$ cat src/rtl/pc_sequencer.sv
// Program-counter sequencer for the RV32I fetch stage: next-PC selection, fetch handshake, misaligned-target trap.
// Optional macro BRANCH_STATS_EN adds saturating branch / taken-branch retirement counters.
module pc_sequencer #(
    parameter int              XLEN     = 32,
    parameter logic [XLEN-1:0] RESET_PC = '0
) (
    input  logic            clk,
    input  logic            rst_n,
    input  logic            stall,
    input  logic            fetch_ready,
    output logic            fetch_valid,
    output logic [XLEN-1:0] pc,
    output logic [XLEN-1:0] pc_plus4,
    input  logic            is_branch,
    input  logic            branch_taken,
    input  logic            is_jal,
    input  logic            is_jalr,
    input  logic [XLEN-1:0] imm,
    input  logic [XLEN-1:0] rs1_val,
    output logic            misalign_trap,
    output logic [XLEN-1:0] trap_pc,
    output logic [XLEN-1:0] branch_count,
    output logic [XLEN-1:0] taken_count
);

    typedef enum logic [1:0] {BOOT, RUN, TRAP} state_t;

    state_t          state;
    state_t          state_nxt;
    logic            adv;
    logic            redirect;
    logic            misaligned;
    logic            trap_now;
    logic [XLEN-1:0] target;

    assign pc_plus4   = pc + XLEN'(4);
    assign adv        = (state == RUN) && fetch_valid && fetch_ready && !stall;
    assign misaligned = redirect && (target[1:0] != 2'b00);
    assign trap_now   = adv && misaligned;

    // NOTE: every output of a combinational block gets a default first, so no path can infer a latch.
    always_comb begin
        target   = pc_plus4;
        redirect = 1'b0;
        if (is_jalr) begin
            target   = (rs1_val + imm) & ~XLEN'(1);
            redirect = 1'b1;
        end else if (is_jal || (is_branch && branch_taken)) begin
            target   = pc + imm;
            redirect = 1'b1;
        end
    end

    // NOTE: state is updated with non-blocking assignments so all flops sample the same pre-edge values.
    always_ff @(posedge clk or negedge rst_n) begin
        if (!rst_n) state <= BOOT;
        else        state <= state_nxt;
    end

    always_comb begin
        state_nxt = state;
        unique case (state)
            BOOT:    state_nxt = RUN;
            RUN:     if (trap_now) state_nxt = TRAP;
            TRAP:    state_nxt = TRAP;
            default: state_nxt = BOOT;
        endcase
    end

    always_comb begin
        fetch_valid = (state == RUN);
    end

    // A trapping redirect leaves pc on the offending instruction.
    always_ff @(posedge clk or negedge rst_n) begin
        if (!rst_n)                  pc <= RESET_PC;
        else if (adv && !misaligned) pc <= target;
    end

    always_ff @(posedge clk or negedge rst_n) begin
        if (!rst_n) begin
            misalign_trap <= 1'b0;
            trap_pc       <= '0;
        end else if (trap_now) begin
            misalign_trap <= 1'b1;
            trap_pc       <= target;
        end
    end

`ifdef BRANCH_STATS_EN
    logic count_branch;
    assign count_branch = adv && is_branch && !misaligned;

    always_ff @(posedge clk or negedge rst_n) begin
        if (!rst_n) begin
            branch_count <= '0;
            taken_count  <= '0;
        end else if (count_branch) begin
            if (branch_count != '1)                 branch_count <= branch_count + XLEN'(1);
            if (branch_taken && taken_count != '1)  taken_count  <= taken_count + XLEN'(1);
        end
    end
`else
    assign branch_count = '0;
    assign taken_count  = '0;
`endif

endmodule

$ cat config.mk
export PLATFORM = ihp-sg13g2
export DESIGN_NAME = pc_sequencer
export DESIGN_NICKNAME = d
export VERILOG_FILES = /design/src/rtl/pc_sequencer.sv
export SDC_FILE = /design/constraint.sdc
export NUM_CORES = 1
export LEC_CHECK = 0
export ABC_CLOCK_PERIOD_IN_PS = 3300
export BUFFER_PORTS_ARGS = -buffer_cell sg13g2_buf_2
export CAP_MARGIN = 40
export CORE_UTILIZATION = 50
export DETAILED_ROUTE_END_ITERATION = 7
export PLACE_DENSITY_LB_ADDON = 0.1
export SLEW_MARGIN = 20
export SYNTH_ARGS = -nofsm -noshare
export SYNTH_HDL_FRONTEND = slang
export SYNTH_SLANG_ARGS = --single-unit
$ cat constraint.sdc
create_clock -name clk -period 3.3 [get_ports clk]
set_input_delay 0.33 -clock clk [delete_from_list [all_inputs] [get_ports clk]]
set_output_delay 0.33 -clock clk [all_outputs]
set_load 0.1 [all_outputs]
==> summary.md <==
### Outcome
• **result of the run** finished, violations left
• **violated checks** max-fanout violations

### Synth
• **fraction of synthesized cell area taken by the top area cell type** 0.238
• **most instantiated library cell after synthesis** sg13g2_buf_1
• **sequential-to-total area share from yosys stat** 0.238
• **top flip-flop cell by instance count after synthesis** sg13g2_dfrbpq_1
• **total of flip-flops plus latches after synthesis** 67
• **count of distinct cell types in the synthesized netlist** 37
• **cells after synthesis** 1,153
• **warning count from the yosys run** 1
• **mapped cell area** 13,800 µm²
• **leading cell types by count after synthesis** 150 x sg13g2_buf_1, 146 x sg13g2_nand2_1, 134 x sg13g2_o21ai_1
• **largest cells by area after synthesis** sg13g2_dfrbpq_1 24%, sg13g2_xnor2_1 10%, sg13g2_o21ai_1 8.8%
• **average instance area after synthesis** 12.0 µm²
• **cell type contributing the most total cell area after synthesis** sg13g2_dfrbpq_1

### Cells and area
• **area used by multi-input combinational logic** 8730 µm²
• **area of all sequential standard cells** 3290 µm²
• **fillers** 1,595
• **number of nets at the end of the flow** 1,384
• **Final Cell Area** 15,700 µm²
• **synthesis-to-layout area growth** 13.9%
• **share of post-route cells with drive strength above 1** 0.148
• **antenna cells** 0

### Floorplanning
• **number of placed I/O pins** 234
• **Site Rows** 43
• **CORE AREA** 26,900 µm²
• **die height** 201 µm
• **horizontal die dimension** 201 µm
• **area of the die** 40,500 µm²
• **effective utilization at floorplan** 0.513
• **tapcell count** 0

### Clocking
• **Max clock buf depth** 2
• **level count of the clock H-tree** 4
• **clock buffer count from CTS** 17
• **register clock-pin slew on the reported worst setup and hold paths** 0.03 ns
• **hold buffer count at CTS** 0
• **buffer cell driving the clock tree root** sg13g2_buf_8
• **number of setup buffers added after CTS** 0
• **total number of clock tree sinks** 67
• **# resized after CTS** 0
• **CTS tree** done
• **clock latency reported for the late side of the worst-skew pair** 0.29 ns

### Global routing
• **number of global-route vias before repair** 7,853
• **largest net degree at the start of global routing** 17
• **GRT overflow** 0
• **Global Route Usage Sum** 0.111
• **global-route wire length before repair** 51,800 µm
• **antenna violations before repair** 0

### STA
• **final sum of negative setup slack** 0 ns
• **post-route clock period utilization** 0.936
• **final clock skew** 0.00712 ns
• **number of slew-limit violations in the final report** 0
• **clock period minus worst slack** 3.09 ns
• **hold violation total from the final report** 0
• **headroom to the max-slew limit** 0.786
• **number of max-fanout violations in the final report** 1
• **final setup slack of the worst path** 0.210 ns
• **top achievable clock speed** 0.324 GHz
• **setup repair after global routing missed its margin** false
• **Worst-Margin Slew** 0.535 ns
• **final setup fails** 0

### Worst setup path
• **delay contributed by the slowest stage of the critical path** 0.33 ns
• **reg2reg path depth** 13
• **CP Max Fanout** 8
• **required time of the critical path** 2.97 ns
• **arrival time worst endpoint** 2.76 ns
• **Critical Path, Cell by Cell** and4_2 > nand4_1 > nor4_2 > and4_1 > and4_1 > and4_1 > and2_1 > and2_2 > nand2_1 > xnor2_1 > buf_2
• **Worst path top cell family by delay** simple AND/OR/NAND/NOR gates
• **critical setup path kind** reg -> out
• **Worst path depth** 11
• **most common cell type on the critical path** sg13g2_and4_1
• **Critical path buffers and inverters** 1
• **crit end category** primary output
• **Critical Path Slowest Stage Cell** sg13g2_and4_1
• **Worst setup SP type** register

### Power and ir drop
• **Pwr Density** 450 nW/µm²
• **P_int** 3.34 mW
• **switching share of power** 0.528
• **Leakage** 772 nW
• **total net switching power** 3.73 mW
• **IR drop worst, VDD** 38,000 µV
• **register share of total power** 0.258
• **share of power burned in the clock network** 0.147
• **Final Power** 7.08 mW
• **part of the power in combinational logic** 0.595

### Routing
• **length of routed wiring on Metal2** 16,900 µm
• **routed length on Metal3** 17,100 µm
• **Metal4 layer wire length in the routed design** 699 µm
• **via count of the routed design** 7,818
• **starting DRC count in detailed routing** 440
• **sum of routed wire length over all layers** 34,700 µm
• **number of nets still failing antenna checks after routing** 0
• **first-pass iteration count of the detailed router** 5
• **via count normalized by instance count** 5.91
• **routed len/inst** 26.3 µm
• **number of remaining DRC errors** 0

### Placed design
• **detailed-placement wirelength estimate** 29,000 µm
• **gpl congestion** 0.601
• **count of buffers inserted at the top-level ports** 169
• **Cell Area, Placed** 14,900 µm²
• **placement-stage worst setup slack** 0.474 ns

### Worst hold path
• **worst hold path cell count** 1
• **Hold Path Class** reg -> reg

### Job
• **max cap viols** 0

-- cells in the final DEF, fill, tap and decap left out, types with 58 or more instances in the layout --
cell | Yosys | routed
sg13g2_a21oi_1 | 69 | 69
sg13g2_buf_1 | 150 | 89
sg13g2_buf_2 | 17 | 169
sg13g2_dfrbpq_1 | 67 | 64
sg13g2_inv_1 | 45 | 58
sg13g2_nand2_1 | 146 | 146
sg13g2_nor2_1 | 92 | 92
sg13g2_o21ai_1 | 134 | 134
sg13g2_tielo | 1 | 64
sg13g2_xnor2_1 | 98 | 98
-- cell families after synthesis --
family | share of synthesized area
AOI/OAI and AO/OA | 0.196
xor gates and xnor gates | 0.145
buffers and inverters | 0.129
DFF | 0.238
muxes | 0.0263
other | 0.000526
and+or+nand+nor | 0.265
-- registers in the layout, indices dropped and copies added, names as in the netlist --
signal / flops
misalign_trap: 1
trap_pc: 32
pc: 32
state: 2
-- power by group through the flow --
| stage | clock (mW) | combinational, mW | sequential [mW] |
|---|---|---|---|
| 6_report | 1.04 | 4.21 | 1.83 |
| 5_1_grt | 1.09 | 4.45 | 1.87 |
| 4_1_cts | 1.05 | 4.21 | 1.83 |
| 3_5_place_dp | 0 | 4.20 | 1.84 |
| 3_3_place_gp | 0 | 4.18 | 1.83 |
| 2_1_floorplan | 0 | 2.35 | 2.93 |
-- metal layers --
metal / global-route usage / share of wire / up-vias
Metal4: 0 / 0.020 / 0
Metal1: - / - / 4109
Metal2: 0.255 / 0.49 / 3578
Metal5: 0 / 0 / -
Metal3: 0.196 / 0.49 / 131
-- final timing paths --
check / end / start / slack (ns)
min in group asynchronous: pc[2] / rst_n / 0.46
min: state[0] / state[1] / 0.27
max in group asynchronous: misalign_trap / rst_n / 2.30
min reg2reg: state[0] / state[1] / 0.27
max reg2reg: pc[20] / pc[2] / 0.66
max: pc_plus4[31] / pc[5] / 0.21
-- through the flow --
stage,util,instances,hold WS [ns]
5_1_grt,0.584,1323,0.280
3_3_place_gp,0.554,1293,0.255
3_5_place_dp,0.554,1293,0.255
4_1_cts,0.584,1323,0.278
2_1_floorplan,-,1216,0.245
6_report,0.584,1323,0.273
-- layout make-up --
type,count,share of cell area
clock buffers,17,0.0477
clock inverters,13,0.00450
inverters,45,0.0156
multi-input cells,859,0.555
flip-flops and latches,67,0.209
tie cells,64,0.0295
repair buffers,258,0.139
Note: power is estimated with default switching activity, not from simulation.
